**src/rtl/regwrite_pkg.sv**
```systemverilog
// Shared types and defaults for the register-file writeback arbiter.
package regwrite_pkg;

   localparam int WB_ADDR_W = 5;
   localparam int WB_DATA_W = 32;
   localparam int WB_CNT_W  = 8;

   localparam logic [WB_ADDR_W-1:0] ZERO_REG = '0;

   typedef enum logic {
      IDLE = 1'b0,
      PEND = 1'b1
   } wr_state_t;

   typedef struct packed {
      logic [WB_ADDR_W-1:0] addr;
      logic [WB_DATA_W-1:0] data;
   } wb_req_t;

endpackage

```
**src/rtl/mux5bit2to1.sv**
```systemverilog
// 5-bit 2:1 destination-register mux: op=0 selects a, op=1 selects b.
module Mux5Bit2To1 (
   input  logic [4:0] a,
   input  logic [4:0] b,
   input  logic       op,
   output logic [4:0] y
);

   assign y = op ? b : a;

endmodule

```
**src/rtl/regwrite_arbiter_rr_arb2.sv**
```systemverilog
// Two-way round-robin arbiter; on a tie the requester that did not win last time is granted.
module rr_arb2 (
   input  logic       clk,
   input  logic       reset,
   input  logic       enable,
   input  logic [1:0] valid,
   output logic [1:0] grant,
   output logic       gnt_idx
);

   logic last_grant;

   // NOTE: every always_comb output gets a default first so no path leaves it unassigned (no latch).
   always_comb begin
      grant = 2'b00;
      if (enable) begin
         if (valid == 2'b11)
            grant = last_grant ? 2'b01 : 2'b10;
         else
            grant = valid;
      end
   end

   assign gnt_idx = grant[1];

   // NOTE: state registers use non-blocking assignment so all flops update together at the edge.
   always_ff @(posedge clk) begin
      if (reset)
         last_grant <= 1'b1;
      else if (|grant)
         last_grant <= gnt_idx;
   end

endmodule

```
**src/rtl/regwrite_arbiter.sv**
```systemverilog
// Arbitrates ALU and load writebacks onto the single register-file write port.
module regwrite_arbiter
   import regwrite_pkg::*;
#(
   parameter int ADDR_W = WB_ADDR_W,
   parameter int DATA_W = WB_DATA_W,
   parameter int CNT_W  = WB_CNT_W
) (
   input  logic              clk,
   input  logic              reset,
   input  logic              req0_valid,
   input  logic [ADDR_W-1:0] req0_addr,
   input  logic [DATA_W-1:0] req0_data,
   output logic              req0_ready,
   input  logic              req1_valid,
   input  logic [ADDR_W-1:0] req1_addr,
   input  logic [DATA_W-1:0] req1_data,
   output logic              req1_ready,
   output logic              mux_op,
   output logic              wr_valid,
   output logic [ADDR_W-1:0] wr_addr,
   output logic [DATA_W-1:0] wr_data,
   input  logic              wr_ready,
   output logic [CNT_W-1:0]  conflict_cnt
);

   wr_state_t         state;
   logic              can_accept;
   logic [1:0]        grant;
   logic              gnt_idx;
   logic              any_grant;
   logic              mux_op_q;
   logic [ADDR_W-1:0] sel_addr;
   logic [DATA_W-1:0] sel_data;
   logic              do_write;

   // A write slot frees up in the same cycle the regfile drains it, giving back-to-back writes.
   assign can_accept = (state == IDLE) || wr_ready;

   rr_arb2 u_arb (
      .clk     (clk),
      .reset   (reset),
      .enable  (can_accept && !reset),
      .valid   ({req1_valid, req0_valid}),
      .grant   (grant),
      .gnt_idx (gnt_idx)
   );

   assign any_grant  = |grant;
   assign req0_ready = grant[0];
   assign req1_ready = grant[1];
   assign mux_op     = any_grant ? gnt_idx : mux_op_q;

   Mux5Bit2To1 u_dst_mux (
      .a  (req0_addr),
      .b  (req1_addr),
      .op (mux_op),
      .y  (sel_addr)
   );

   assign sel_data = gnt_idx ? req1_data : req0_data;
   // Writes to $zero are consumed but never reach the regfile.
   assign do_write = any_grant && (sel_addr != ZERO_REG);
   assign wr_valid = (state == PEND);

   always_ff @(posedge clk) begin
      if (reset) begin
         state        <= IDLE;
         wr_addr      <= '0;
         wr_data      <= '0;
         mux_op_q     <= 1'b0;
         conflict_cnt <= '0;
      end else begin
         if (do_write) begin
            state   <= PEND;
            wr_addr <= sel_addr;
            wr_data <= sel_data;
         end else if ((state == PEND) && wr_ready) begin
            state <= IDLE;
         end
         if (any_grant)
            mux_op_q <= gnt_idx;
         if (req0_valid && req1_valid && (conflict_cnt != {CNT_W{1'b1}}))
            conflict_cnt <= conflict_cnt + 1'b1;
      end
   end

endmodule

```
**config.mk**
```make
export PLATFORM = ihp-sg13g2
export DESIGN_NAME = regwrite_arbiter
export DESIGN_NICKNAME = d
export VERILOG_FILES = /design/src/rtl/regwrite_pkg.sv /design/src/rtl/mux5bit2to1.sv /design/src/rtl/regwrite_arbiter_rr_arb2.sv /design/src/rtl/regwrite_arbiter.sv
export SDC_FILE = /design/constraint.sdc
export NUM_CORES = 1
export LEC_CHECK = 0
export BUFFER_PORTS_ARGS = -buffer_cell sg13g2_buf_2
export CORE_MARGIN = 22
export CORE_UTILIZATION = 35
export CTS_BUF_LIST = sg13g2_buf_4 sg13g2_buf_8
export CTS_CLUSTER_DIAMETER = 60
export DETAILED_ROUTE_END_ITERATION = 10
export SKIP_CTS_REPAIR_TIMING = 1
export SLEW_MARGIN = 20
export SYNTH_ARGS = -nofsm -noshare
export SYNTH_HDL_FRONTEND = slang
export SYNTH_SLANG_ARGS = --single-unit
```
**constraint.sdc**
```tcl
create_clock -name clk -period 1.7 [get_ports clk]
set_input_delay 0 -clock clk [delete_from_list [all_inputs] [get_ports clk]]
set_output_delay 0 -clock clk [all_outputs]
set_load 0.005 [all_outputs]
```
Yosys cells after proc, flatten, opt, wreduce, memory -nomap -nowiden
Cells that the tools add are included.
Cells by class
  bitwise operators: 1
  equality and inequality tests: 2
  add/sub/neg operators: 1
  multiplexer cells: 8
  reduce and logical (&&, ||, !) cells: 10
Operators with widths (count)
  32-bit 2-to-1 mux: 1
  8-bit by 1-bit adder with 8-bit output (second input constant): 1
  8-bit inequality test (second input constant): 1
  2-bit 2-to-1 mux: 3
  1-bit logical AND: 5
  5-bit 2-to-1 mux: 1
  5-bit nonzero test: 1
  1-bit 2-to-1 mux: 3
  2-bit == test (second input constant): 1
  2-bit nonzero test: 1
  2-bit OR reduction: 1
  1-bit logical NOT: 1
  1-bit logical OR: 1
  1-bit NOT: 1
Word-level totals
  register bits: 48
  output and inout port bits: 49
  logic and storage cells: 28

Logic depth before layout (Yosys ltp)
Gate-level depths: netlist (run 1).
  word-level depth: 10
  mapped depth: 10
  depth with buffers taken out: 6

Hierarchy
Synthesis (run 1) repeated with hierarchy kept, for this count alone.
Unflattened totals
  cell total of the unflattened synthesis: 263
  area total of the unflattened synthesis: 4720.9 um^2
Modules (own cells, without submodules)
  regwrite_arbiter: times used 1, area each 4494.1 um^2, cells each 247
  rr_arb2: times used 1, area each 136.1 um^2, cells each 11
  Mux5Bit2To1: times used 1, area each 90.7 um^2, cells each 5

Least setup slack after synthesis (run 1)
Ideal clock, no wire load.
  path kind: register to register
  start: register u_arb.last_grant
  end: register wr_data[0]
  slack: 0.392 ns
  cell stages (with the launch flop): 9
  data arrival time: 1.186 ns
  setup time: 0.122 ns
  clock period less this slack: 1.308 ns
  cells stage by stage: dfrbpq_1 nand2b_1 nand4_1 a21oi_2 inv_2 a221oi_1 buf_8 buf_16 mux2_1
Between the ends
  cells in the longest elaborated chain, start to end: 8
RTL lines
  from (decl): RTL line regwrite_arbiter_rr_arb2.sv:11  | logic last_grant;
  from (signal assigned): RTL line regwrite_arbiter_rr_arb2.sv:31  | last_grant <= gnt_idx;
  2-bit 2-to-1 mux (*): RTL line regwrite_arbiter_rr_arb2.sv:18  | grant = last_grant ? 2'b01 : 2'b10;
  2-bit 2-to-1 mux (*): RTL line regwrite_arbiter_rr_arb2.sv:17  | if (valid == 2'b11)
  2-bit 2-to-1 mux (*): RTL line regwrite_arbiter_rr_arb2.sv:16  | if (enable) begin
  2-bit OR reduction: RTL line regwrite_arbiter.sv:49  | assign any_grant = |grant;
  1-bit 2-to-1 mux (*)
  net mux_op: RTL line regwrite_arbiter.sv:19  | output logic mux_op,
  5-bit 2-to-1 mux (*): RTL line mux5bit2to1.sv:9  | assign y = op ? b : a;
  5-bit nonzero test (*): RTL line regwrite_arbiter.sv:63  | assign do_write = any_grant && (sel_addr != ZERO_REG);
  1-bit logical AND (*): RTL line regwrite_arbiter.sv:63
  to (signal assigned): RTL line regwrite_arbiter.sv:77  | wr_data <= sel_data;
  to (decl): RTL line regwrite_arbiter.sv:22  | output logic [DATA_W-1:0] wr_data,
The timed path passes the listed nets; every way through them passes the cells marked *.
A chain may end at the register's enable or synchronous reset.

Final worst setup path (run 1)
  start: register u_arb.last_grant
  end: register wr_addr[2]
Between the ends
  cells in the longest elaborated chain, start to end: 8
RTL lines
  2-bit 2-to-1 mux (*): RTL line regwrite_arbiter_rr_arb2.sv:18
  2-bit 2-to-1 mux (*): RTL line regwrite_arbiter_rr_arb2.sv:17
  2-bit 2-to-1 mux (*): RTL line regwrite_arbiter_rr_arb2.sv:16
  2-bit OR reduction: RTL line regwrite_arbiter.sv:49
  1-bit 2-to-1 mux
  5-bit 2-to-1 mux: RTL line mux5bit2to1.sv:9
  5-bit nonzero test: RTL line regwrite_arbiter.sv:63
  1-bit logical AND: RTL line regwrite_arbiter.sv:63
  to (signal assigned): RTL line regwrite_arbiter.sv:76  | wr_addr <= sel_addr;
  to (decl): RTL line regwrite_arbiter.sv:21  | output logic [ADDR_W-1:0] wr_addr,
Every way passes the cells marked *; elsewhere a longest branch is shown, timed or not.

==> results of run 1 <==
stage by stage:
step | utilization, % | cell area (um^2)
global route | 48.8 | 6450
finish | 48.8 | 6450
floorplan | - | 5150
CTS | 47.8 | 6320
global placement | 46.8 | 6190
detailed placement | 46.8 | 6190
synthesized netlist by cell type:
master,count,area share [%]
sg13g2_or4_1,1,0.30
sg13g2_a221oi_1,2,0.60
sg13g2_nor4_1,2,0.45
sg13g2_inv_8,1,0.38
sg13g2_nand2b_1,2,0.38
sg13g2_buf_16,3,2.8
sg13g2_nand3_1,2,0.38
sg13g2_mux2_1,65,25
sg13g2_nand2_1,10,1.5
sg13g2_dfrbpq_1,48,49
sg13g2_and2_1,2,0.38
sg13g2_a21oi_1,5,0.94
sg13g2_buf_2,2,0.38
sg13g2_a22oi_1,4,0.90
sg13g2_a21o_1,1,0.26
sg13g2_nor2b_1,34,6.4
sg13g2_inv_2,1,0.15
sg13g2_inv_1,7,0.79
sg13g2_or3_1,2,0.53
sg13g2_a21oi_2,1,0.30
sg13g2_buf_1,7,1.1
sg13g2_nor2_1,10,1.5
sg13g2_nor3_1,8,1.5
sg13g2_buf_8,2,0.98
sg13g2_o21ai_1,6,1.1
sg13g2_tiehi,1,0.15
sg13g2_xnor2_1,5,1.5
sg13g2_and4_1,1,0.30
sg13g2_nand4_1,2,0.45
worst min-delay path by stage:
| stage | end | slack, ps | depth (start not counted) |
|---|---|---|---|
| global route | wr_valid | 10 | 3 |
| detailed placement | wr_addr[1] | 220 | 3 |
| global placement | wr_addr[1] | 200 | 3 |
| floorplan | wr_addr[0] | 130 | 2 |
| CTS | wr_addr[1] | -40 | 3 |
| finish | wr_addr[0] | 20 | 3 |
metal layers:
metal   GRT usage, %  wire length, um  vias to the layer above
Metal1             -                -                     1200
Metal2          13.8             5810                      923
Metal3          10.2             5410                       21
Metal4             0               80                        0
Metal5             0                0                        -
cell families after synthesis:
| logic type | count (synthesis) | synth area share [%] |
|---|---|---|
| AO/OA/AOI/OAI | 19 | 4.15 |
| other | 1 | 0.151 |
| multiplexers | 65 | 24.5 |
| AND/OR/NAND/NOR | 76 | 14.1 |
| buffers and inverters | 23 | 6.57 |
| XOR/XNOR | 5 | 1.51 |
| flip-flops | 48 | 48.9 |
layout make-up:
cell class	count	share of cell area, %
multi-input combinational	165	33.0
tie	48	5.40
sequential	48	36.4
clock buffer	9	2.02
timing repair buffer	154	22.2
inverter	9	0.984
worst register-to-register path, stage by stage, from the launching register on:
cell                  delay [ps]
sg13g2_dfrbpq_1              200
sg13g2_nand2_1                40
sg13g2_and4_1                230
sg13g2_buf_1                 240
sg13g2_buf_1                 210
sg13g2_a22oi_1               110
sg13g2_dlygate4sd3_1         400
sg13g2_o21ai_1                40
sequential cells by signal, summed over array words and instances (netlist names):
name              count
wr_data              32
conflict_cnt          8
wr_addr               5
mux_op_q              1
u_arb.last_grant      1
wr_valid              1
power groups by stage:
stage | Sequential, mW | Clock, mW | Combinational [mW]
finish | 1.68 | 0.436 | 0.408
global route | 1.69 | 0.494 | 0.449
CTS | 1.68 | 0.457 | 0.402
detailed placement | 1.70 | 0 | 0.400
global placement | 1.70 | 0 | 0.394
floorplan | 1.69 | 0 | 0.241
==> insert_results.sql, run 1 <==
INSERT INTO impl_metrics (metric_group, metric, value, unit) VALUES
('timing', 'fmaxAchievable', '631', 'MHz'),
('placed_design', 'place_congestion', '0.589', ''),
('timing', 'maxSlewViolCount', '0', ''),
('route', 'drt_drc', '0', ''),
('die', 'die_area', '0.0260', 'mm^2'),
('worst_setup_path', 'worstPathCellList', 'nand2_1 -> and4_1 -> buf_1 -> buf_1 -> a22oi_1 -> dlygate4sd3_1 -> o21ai_1', ''),
('cts', 'cts_inserted_buffers', '9', ''),
('route', 'detail-route-antenna-nets', '0', ''),
('power_and_ir_drop', 'leakage', '457', 'nW'),
('timing', 'timing.slew.headroom', '88.4', '%'),
('die', 'die_height', '161', 'um'),
('placed_design', 'pre_cts_ws', '88.2', 'ps'),
('timing', 'final_hold_viol_count', '0', ''),
('timing', 'finalClockSkew', '6.53', 'ps'),
('synthesis', 'summed_instance_area_of_the_synthesized_netlist', '0.00480', 'mm^2'),
('cts', 'clock_latency', '230', 'ps'),
('worst_setup_path', 'r2r-end', 'wr_addr[2]', ''),
('cts', 'cts_tree', 'built', ''),
('timing', 'setup_slack', '115', 'ps'),
('timing', 'tightestPinTransition', '292', 'ps'),
('global_routing', 'maximum_number_of_pins_on_one_net_before_global_route_repair', '9', ''),
('cts', 'cts_buffer_depth', '2', ''),
('synthesis', 'synthesis.area_per_instance', '20.3', 'um^2'),
('finish', 'drive_above_1_share', '33.3', '%'),
('power_and_ir_drop', 'power.density', '391', 'mW/mm^2'),
('global_routing', 'grt_antenna_before_repair', '0', ''),
('cts', 'cts_htree_levels', '3', ''),
('cts', 'cts_root_buf', 'sg13g2_buf_4', ''),
('cts', 'cts.reportedPaths.clkPinSlew', '50', 'ps'),
('timing', 'layout_worst_path_cycle_share', '93.3', '%'),
('die', 'initial_core_util', '36.3', '%'),
('worst_setup_path', 'required', '1810', 'ps'),
('worst_setup_path', 'worst_path_depth', '7', ''),
('worst_setup_path', 'timing.critical_path.max_delay_family', 'buffers and inverters', ''),
('synthesis', 'postSynthRegisterBits', '48', ''),
('power_and_ir_drop', 'cell_internal_power', '2.10', 'mW'),
('synthesis', 'synth_cells', '237', ''),
('worst_setup_path', 'timing.critical_path.to', 'wr_addr[2]', ''),
('finish', 'num_antenna_cells', '0', ''),
('worst_setup_path', 'critical_path_class', 'flop to flop', ''),
('global_routing', 'grt_util_all_layers', '5.92', '%'),
('global_routing', 'gr-total-overflow', '0', ''),
('finish', 'fill_cells', '787', ''),
('power_and_ir_drop', 'swShare', '16.9', '%'),
('finish', 'multiInputGateArea', '0.00213', 'mm^2'),
('cts', 'clock_sinks', '48', ''),
('finish', 'final-seq-area', '0.00235', 'mm^2'),
('die', 'core_area', '0.0132', 'mm^2'),
('route', 'detail_route.vias_per_cell', '4.95', ''),
('synthesis', 'synth_seq_area_share', '48.9', '%'),
('run', 'max_cap_violations', '0', ''),
('timing', 'fanout_violations', '0', ''),
('run_status', 'outcome', 'finished, final reports clean', ''),
('finish', 'mostFrequentLayoutCell', 'sg13g2_buf_2', ''),
('die', 'die_width', '161', 'um'),
('route', 'route.detailed.wl_per_inst', '26.1', 'um'),
('die', 'tap-cell-count', '0', ''),
('global_routing', 'grt_pass1_vias', '2419', ''),
('synthesis', 'synth_cell_type_count', '29', ''),
('timing', 'rsz0062_at_grt', 'false', ''),
('die', 'rows', '30', ''),
('power_and_ir_drop', 'clock_power_share', '17.3', '%'),
('route', 'detailedRoute.firstIterationViolations', '69', ''),
('worst_setup_path', 'reg2reg_from', 'u_arb.last_grant', ''),
('timing', 'finalSetupViolCount', '0', ''),
('worst_setup_path', 'worst_setup_path_end_kind', 'flop', ''),
('route', 'drtPass1Iterations', '4', ''),
('timing', 'timing.hold.ws', '17.7', 'ps'),
('power_and_ir_drop', 'pwr-share-comb', '16.2', '%'),
('worst_setup_path', 'worstPathMaxFanout', '8', ''),
('timing', 'post-route-min-period', '1590', 'ps');
Power figures use the tool's default switching activity.
==> run 2: changes to the inputs <==
--- a/config.mk
+++ b/config.mk
@@ -5,7 +5,7 @@
 export SDC_FILE = /design/constraint.sdc
 export NUM_CORES = 1
 export LEC_CHECK = 0
-export BUFFER_PORTS_ARGS = -buffer_cell sg13g2_buf_2
+export BUFFER_PORTS_ARGS = -buffer_cell sg13g2_buf_4
 export CORE_MARGIN = 22
 export CORE_UTILIZATION = 35
 export CTS_BUF_LIST = sg13g2_buf_4 sg13g2_buf_8
==> run 2 against run 1 <==
Against the previous run:
- clock power decreased by 2%
- register-to-register slack improved by 30 ps
- clock skew decreased by 3.0 ps
- first-iteration DRC count increased by 10%
- die area unchanged
- setup slack got worse by 3.5 ps
- sequential power about the same
- combinational power increased by 20%
- count of clock-buffer cells in the layout unchanged
- largest cell class unchanged
- highest routed layer unchanged
==> insert_results.sql, run 2 (synthesis results as in run 1) <==
INSERT INTO impl_metrics (metric_group, metric, value, unit) VALUES
('die', 'tap-cell-count', '0', ''),
('worst_setup_path', 'timing.reg2reg.setup_slack', '140', 'ps'),
('timing', 'tightestPinTransition', '314', 'ps'),
('cts', 'cts.reportedPaths.clkPinSlew', '50', 'ps'),
('cts', 'cts_buffer_depth', '2', ''),
('timing', 'timing.hold.ws', '38.3', 'ps'),
('finish', 'mostFrequentLayoutCell', 'sg13g2_buf_4', ''),
('worst_setup_path', 'worstPathMaxFanout', '8', ''),
('die', 'die_width', '161', 'um'),
('worst_setup_path', 'worst_setup_path_end_kind', 'flop', ''),
('cts', 'cts_tree', 'built', ''),
('placed_design', 'io_buffer_count', '127', ''),
('worst_setup_path', 'timing.critical_path.max_delay_family', 'buffers and inverters', ''),
('global_routing', 'grt_util_all_layers', '5.80', '%'),
('power_and_ir_drop', 'worst_ir_drop_vdd', '4.58', 'mV'),
('timing', 'fanout_violations', '0', ''),
('finish', 'max_flop_register', 'wr_data', ''),
('worst_setup_path', 'critPathSlowestCell', 'sg13g2_dlygate4sd3_1', ''),
('route', 'dr_total_vias', '2118', ''),
('worst_setup_path', 'critical_path_class', 'input pin to flop', ''),
('timing', 'fmaxAchievable', '629', 'MHz'),
('timing', 'post-route-min-period', '1590', 'ps'),
('finish', 'biggestRegsByFlops', 'wr_data: 32 flops, conflict_cnt: 8 flops, wr_addr: 5 flops', ''),
('timing', 'rsz0062_at_grt', 'false', ''),
('worst_setup_path', 'crit_arrival', '1710', 'ps'),
('finish', 'layoutNonFillerInstCount', '435', ''),
('worst_setup_path', 'worstPathCellList', 'dlygate4sd3_1 -> buf_4 -> inv_8 -> buf_1 -> and4_1 -> a21oi_2 -> inv_2 -> a221oi_1 -> buf_2 -> buf_1 -> mux2_1', ''),
('worst_setup_path', 'required', '1820', 'ps'),
('finish', 'drive_above_1_share', '32.6', '%'),
('cts', 'cts_htree_levels', '3', ''),
('power_and_ir_drop', 'leakage', '435', 'nW'),
('route', 'postRouteWirelength', '11.4', 'mm'),
('finish', 'most-common-layout-cells', 'sg13g2_buf_4, sg13g2_mux2_1, sg13g2_dfrbpq_1, sg13g2_tiehi, sg13g2_nor2b_1', ''),
('route', 'drtPass1Iterations', '4', ''),
('finish', 'num_antenna_cells', '0', ''),
('finish', 'largest_register_ff_count', '32', ''),
('finish', 'flow.area_growth_from_synthesis', '49.1', '%'),
('timing', 'finalSetupViolCount', '0', ''),
('cts', 'cts_root_buf', 'sg13g2_buf_4', ''),
('timing', 'finalClockSkew', '3.57', 'ps'),
('timing', 'timing.slew.headroom', '87.5', '%'),
('die', 'core_area', '0.0132', 'mm^2'),
('placed_design', 'placed_cells_incl_taps', '416', ''),
('cts', 'clock_latency', '230', 'ps'),
('timing', 'final_hold_viol_count', '0', ''),
('timing', 'maxSlewViolCount', '0', ''),
('finish', 'post-route-util', '54.2', '%'),
('die', 'initial_core_util', '36.3', '%'),
('cts', 'clock_sinks', '48', ''),
('route', 'detail_route.vias_per_cell', '4.87', ''),
('cts', 'cts_inserted_buffers', '9', ''),
('route', 'route.detailed.wl_per_inst', '26.1', 'um'),
('global_routing', 'gr-total-overflow', '0', ''),
('worst_setup_path', 'crit_buf_inv', '7', ''),
('die', 'die_area', '0.0260', 'mm^2'),
('hold_path', 'min-delay-path-class', 'input pin to flop', ''),
('placed_design', 'place.detailed.hpwl', '9.55', 'mm'),
('die', 'rows', '30', ''),
('route', 'detailedRoute.firstIterationViolations', '76', ''),
('die', 'top_level_ports', '128', ''),
('run_status', 'outcome', 'finished, final reports clean', ''),
('timing', 'layout_worst_path_cycle_share', '93.5', '%'),
('route', 'drt_drc', '0', ''),
('global_routing', 'grt_antenna_before_repair', '0', ''),
('die', 'die_height', '161', 'um'),
('worst_setup_path', 'worstSetupStartpointType', 'input pin', ''),
('route', 'detail-route-antenna-nets', '0', ''),
('run', 'max_cap_violations', '0', ''),
('placed_design', 'place_congestion', '0.588', ''),
('global_routing', 'grt_pass1_vias', '2213', ''),
('global_routing', 'maximum_number_of_pins_on_one_net_before_global_route_repair', '9', ''),
('worst_setup_path', 'max_incr_delay_on_cp', '360', 'ps'),
('global_routing', 'first_pass_grt_wire_length', '16.3', 'mm'),
('power_and_ir_drop', 'power.density', '363', 'mW/mm^2'),
('timing', 'tns', '0', 'ps'),
('finish', 'final_net_count', '516', ''),
('worst_setup_path', 'timing.critical_path.mode_cell', 'sg13g2_buf_1', '');
## run 2: cell types whose count changed in the layout (fill, tap and decap cells not counted), sizes merged
cell         before  now
buf             155  156
dlygate4sd3       8    9
## run 2: area by class of cell
class / count / area (um^2)
sequential: 48 / 2350
clock buffer: 9 / 131
inverter: 9 / 63.5
multi-input combinational: 165 / 2130
fill: 728 / 6060
tie: 48 / 348
timing repair buffer: 156 / 2140
## run 2: worst min-delay path: stages
cell and delay [ps]:
sg13g2_buf_4 60, sg13g2_nand2_1 30, sg13g2_mux2_1 90, sg13g2_a21oi_1 60
## run 2: metal layers
layer | global-route usage (%) | wire, um
Metal3 | 9.80 | 5310
Metal4 | 0 | 50
Metal5 | 0 | 0
Metal2 | 13.9 | 6010
## run 2: stage by stage
| step | total power [mW] | area (um^2) | setup WS [ps] |
|---|---|---|---|
| floorplan | 1.94 | 5150 | 392 |
| global placement | 2.18 | 6880 | 165 |
| detailed placement | 2.19 | 6880 | 61.3 |
| CTS | 2.62 | 7010 | 52.6 |
| global route | 2.71 | 7170 | 7.12 |
| finish | 2.60 | 7170 | 111 |
## run 2: where the power goes
part	internal (mW)	switching (mW)
Combinational	0.335	0.155
Clock	0.194	0.232
Sequential	1.65	0.0382
## run 2: worst paths after layout
| check | startpoint | end | depth (start not counted) |
|---|---|---|---|
| worst max register to register | wr_valid | wr_data[17] | 8 |
| worst min-delay path | req0_addr[3] | wr_addr[3] | 4 |
| worst max-delay path | reset | wr_data[17] | 11 |
| worst min register to register | wr_addr[2] | wr_addr[2] | 2 |
==> run 3: changes to the inputs <==
--- a/config.mk
+++ b/config.mk
@@ -11,8 +11,10 @@
 export CTS_BUF_LIST = sg13g2_buf_4 sg13g2_buf_8
 export CTS_CLUSTER_DIAMETER = 60
 export DETAILED_ROUTE_END_ITERATION = 10
+export PLACE_DENSITY_LB_ADDON = 0.3
 export SKIP_CTS_REPAIR_TIMING = 1
 export SLEW_MARGIN = 20
 export SYNTH_ARGS = -nofsm -noshare
 export SYNTH_HDL_FRONTEND = slang
+export SYNTH_HIERARCHICAL = 1
 export SYNTH_SLANG_ARGS = --single-unit
==> run 3 against run 2 <==
Against the previous run:
- critical endpoint is now wr_data[31]
- first-iteration DRC count is 21% higher
- worst hold slack better by 7.6 ps
- non-clock buffer count is 14 higher
- sequential cell count stayed put
- the flow now finishes with violations (negative setup slack)
- clock skew is 2.4 ps higher
- largest cell class is now buffers
- sequential share of layout area is 1.4 points lower
- highest routed layer unchanged
==> insert_results.sql, run 3 <==
INSERT INTO impl_metrics (metric_group, metric, value, unit) VALUES
('cts', 'clock_sinks', '48', ''),
('timing', 'fmaxAchievable', '534', 'MHz'),
('finish', 'biggestRegsByFlops', 'wr_data: 32 flops, conflict_cnt: 8 flops, wr_addr: 5 flops', ''),
('synthesis', 'synth_area_leader_cell', 'sg13g2_dfrbpq_1', ''),
('route', 'drtPass1Iterations', '4', ''),
('global_routing', 'gr-total-overflow', '0', ''),
('timing', 'finalClockSkew', '6.00', 'ps'),
('route', 'top_layer', 'Metal4', ''),
('route', 'detail-route-antenna-nets', '0', ''),
('timing', 'layout_worst_path_cycle_share', '110', '%'),
('timing', 'tns', '-5500', 'ps'),
('synthesis', 'synth_seq_area_share', '49.8', '%'),
('route', 'postRouteWirelength', '11.6', 'mm'),
('cts', 'cts_htree_levels', '3', ''),
('timing', 'post-route-min-period', '1870', 'ps'),
('synthesis', 'synthXorXnorAreaFrac', '0.615', '%'),
('power_and_ir_drop', 'leakage', '414', 'nW'),
('die', 'die_width', '160', 'um'),
('worst_setup_path', 'r2r-end', 'wr_data[31]', ''),
('finish', 'fill_cells', '706', ''),
('cts', 'cts.reportedPaths.clkPinSlew', '50', 'ps'),
('hold_path', 'hold-path-cell-count', '4', ''),
('global_routing', 'maximum_number_of_pins_on_one_net_before_global_route_repair', '9', ''),
('worst_setup_path', 'critical_path_class', 'flop to flop', ''),
('hold_path', 'timing.hold.worst.start', 'req0_valid', ''),
('timing', 'maxSlewViolCount', '0', ''),
('run_status', 'outcome', 'finished with violations', ''),
('timing', 'final_hold_viol_count', '0', ''),
('cts', 'cts_buffer_depth', '2', ''),
('placed_design', 'place.detailed.hpwl', '9.76', 'mm'),
('route', 'wl_metal2', '6.19', 'mm'),
('worst_setup_path', 'max_incr_delay_on_cp', '220', 'ps'),
('worst_setup_path', 'worstSetupStartpointType', 'flop', ''),
('synthesis', 'synth_cell_type_count', '26', ''),
('synthesis', 'synth_comb_area_leader', 'simple AND/OR/NAND/NOR gates', ''),
('worst_setup_path', 'crit_arrival', '1980', 'ps'),
('synthesis', 'synth_simple_gate_area_share', '24.4', '%'),
('worst_setup_path', 'reg2reg_from', 'wr_valid', ''),
('route', 'route.detailed.wl_per_inst', '24.8', 'um'),
('hold_path', 'min-delay-path-class', 'input pin to flop', ''),
('cts', 'cts_inserted_buffers', '9', ''),
('worst_setup_path', 'crit_buf_inv', '3', ''),
('synthesis', 'synthDominantCellAreaShare', '49.8', '%'),
('synthesis', 'summed_instance_area_of_the_synthesized_netlist', '0.00472', 'mm^2'),
('die', 'die_height', '160', 'um'),
('worst_setup_path', 'worstPathMaxFanout', '8', ''),
('timing', 'timing.hold.ws', '45.9', 'ps'),
('worst_setup_path', 'critPathSlowestCell', 'sg13g2_mux2_2', ''),
('route', 'dr_total_vias', '2318', ''),
('timing', 'fanout_violations', '0', ''),
('worst_setup_path', 'timing.critical_path.mode_cell', 'sg13g2_buf_8', ''),
('finish', 'drive_above_1_share', '41.4', '%'),
('die', 'rows', '30', ''),
('synthesis', 'synthesis.area_per_instance', '18.0', 'um^2'),
('route', 'detailedRoute.firstIterationViolations', '92', ''),
('timing', 'finalSetupViolCount', '38', ''),
('timing', 'tightestPinTransition', '217', 'ps'),
('die', 'top_level_ports', '128', ''),
('timing', 'setup_slack', '-174', 'ps'),
('route', 'routed-wl-metal3', '5.39', 'mm'),
('die', 'die_area', '0.0256', 'mm^2'),
('worst_setup_path', 'timing.reg2reg.setup_slack', '-170', 'ps'),
('finish', 'flow.area_growth_from_synthesis', '58.6', '%'),
('worst_setup_path', 'timing.reg2reg.worst_path_depth', '14', ''),
('placed_design', 'place_congestion', '0.583', ''),
('route', 'drt_drc', '0', ''),
('die', 'core_area', '0.0131', 'mm^2'),
('global_routing', 'grt_pass1_vias', '2505', ''),
('synthesis', 'yosys.cell_count.top_type', 'sg13g2_dfrbpq_1', ''),
('finish', 'final_design_area_no_fill', '0.00749', 'mm^2'),
('placed_design', 'io_buffer_count', '127', ''),
('global_routing', 'first_pass_grt_wire_length', '17.3', 'mm'),
('worst_setup_path', 'worst_setup_path_end_kind', 'flop', ''),
('route', 'detail_route.vias_per_cell', '4.94', ''),
('synthesis', 'postSynthRegisterBits', '48', ''),
('finish', 'most-common-layout-cells', 'sg13g2_buf_4, sg13g2_dfrbpq_1, sg13g2_tiehi', ''),
('synthesis', 'synth_commonest_cells', 'sg13g2_dfrbpq_1, sg13g2_nor2_1, sg13g2_mux2_1', ''),
('power_and_ir_drop', 'power.density', '354', 'mW/mm^2'),
('synthesis', 'yosysWarningCount', '5', ''),
('route', 'metal4_length', '19', 'um'),
('power_and_ir_drop', 'worst_ir_drop_vdd', '5.02', 'mV'),
('finish', 'mostFrequentLayoutCell', 'sg13g2_buf_4', ''),
('worst_setup_path', 'required', '1810', 'ps'),
('finish', 'max_flop_register', 'wr_data', ''),
('synthesis', 'post_synth_mux_area_share', '14.6', '%'),
('worst_setup_path', 'timing.critical_path.max_delay_family', 'simple AND/OR/NAND/NOR gates', ''),
('cts', 'cts_root_buf', 'sg13g2_buf_4', ''),
('run', 'max_cap_violations', '0', ''),
('timing', 'rsz0062_at_grt', 'true', ''),
('synthesis', 'synth_compound_gate_area_share', '3.99', '%'),
('global_routing', 'grt_antenna_before_repair', '0', ''),
('worst_setup_path', 'worstPathCellList', 'nand2b_1 -> nor2b_2 -> nand2_2 -> a21oi_2 -> or2_1 -> mux2_2 -> mux2_1 -> or4_1 -> o21ai_1 -> buf_2 -> buf_8 -> buf_8 -> nor2b_1 -> nor3_1', ''),
('finish', 'largest_register_ff_count', '32', ''),
('die', 'initial_core_util', '36.0', '%'),
('finish', 'num_antenna_cells', '0', ''),
('timing', 'timing.slew.headroom', '91.3', '%'),
('placed_design', 'postPlaceCellArea', '0.00701', 'mm^2'),
('die', 'tap-cell-count', '0', ''),
('hold_path', 'worstHoldEndpoint', 'conflict_cnt[0]', ''),
('cts', 'cts_tree', 'built', ''),
('synthesis', 'synth_cells', '263', ''),
('run_status', 'violated_checks', 'negative setup slack', ''),
('finish', 'post-route-util', '57.1', '%'),
('synthesis', 'ys_dominant_reg_cell', 'sg13g2_dfrbpq_1', ''),
('synthesis', 'synthTopCellsByArea', 'sg13g2_dfrbpq_1, sg13g2_mux2_1, sg13g2_nor2b_1', ''),
('cts', 'clock_latency', '230', 'ps'),
('finish', 'final_net_count', '550', ''),
('global_routing', 'grt_util_all_layers', '6.09', '%'),
('placed_design', 'pre_cts_ws', '-268', 'ps');
-- run 3: cell types whose count changed after synthesis, moves of 3 or more --
cell / previous run / this run
sg13g2_buf_16: 3 / 0
sg13g2_nand2_1: 10 / 3
sg13g2_buf_8: 2 / 8
sg13g2_nor3_1: 8 / 34
sg13g2_a21oi_1: 5 / 8
sg13g2_xnor2_1: 5 / 1
sg13g2_inv_1: 7 / 4
sg13g2_mux2_1: 65 / 38
sg13g2_nor2_1: 10 / 41
-- run 3: cells by family (layout without fill, tap and decap cells) --
family	after synthesis	in the layout
AOI/OAI and AO/OA	19	19
muxes	38	38
DFF	48	48
buffers and inverters	23	183
other	2	48
xor gates and xnor gates	2	2
and+or+nand+nor	131	131
-- run 3: cell type report --
cell class,instances,area (um^2),share of cell area (%)
clock buffer,9,131,1.75
inverter,4,21.8,0.291
multi-input combinational,190,2250,30.1
sequential,48,2350,31.4
tie,48,348,4.65
timing repair buffer,170,2380,31.8
-- run 3: per-layer routing --
metal	vias to the layer above	global-route usage, %
Metal5	-	0
Metal4	0	0
Metal1	1299	-
Metal3	6	10.4
Metal2	1013	14.4
-- run 3: worst max path at each step --
| stage | to | slack [ps] | startpoint | cells past startpoint |
|---|---|---|---|---|
| 6_report | wr_data[31] | -170 | wr_valid | 14 |
| 5_1_grt | wr_data[22] | -300 | wr_valid | 14 |
| 4_1_cts | wr_data[25] | -290 | wr_valid | 13 |
| 3_5_place_dp | wr_data[25] | -270 | wr_valid | 13 |
| 3_3_place_gp | wr_data[27] | -200 | wr_valid | 13 |
| 2_1_floorplan | wr_data[10] | -160 | wr_valid | 15 |
-- run 3: power by group --
group / internal, mW / switching, mW / total, mW
registers: 1.63 / 0.0372 / 1.67
logic: 0.362 / 0.190 / 0.552
clock network: 0.195 / 0.237 / 0.432
total: 2.19 / 0.463 / 2.65
-- run 3: worst register-to-register path, stage delays in order (launching register included) --
cell             delay, ps
sg13g2_dfrbpq_1        180
sg13g2_nand2b_1         50
sg13g2_nor2b_2         140
sg13g2_nand2_2          60
sg13g2_a21oi_2          70
sg13g2_or2_1           100
sg13g2_mux2_2          220
sg13g2_mux2_1          150
sg13g2_or4_1           210
sg13g2_o21ai_1         130
sg13g2_buf_2           120
sg13g2_buf_8            90
sg13g2_buf_8            80
sg13g2_nor2b_1         100
sg13g2_nor3_1           40
-- run 3: stage by stage --
stage	power [mW]	instances
3_3_place_gp	2.16	456
2_1_floorplan	1.92	309
6_report	2.65	469
4_1_cts	2.60	465
5_1_grt	2.76	469
3_5_place_dp	2.17	456
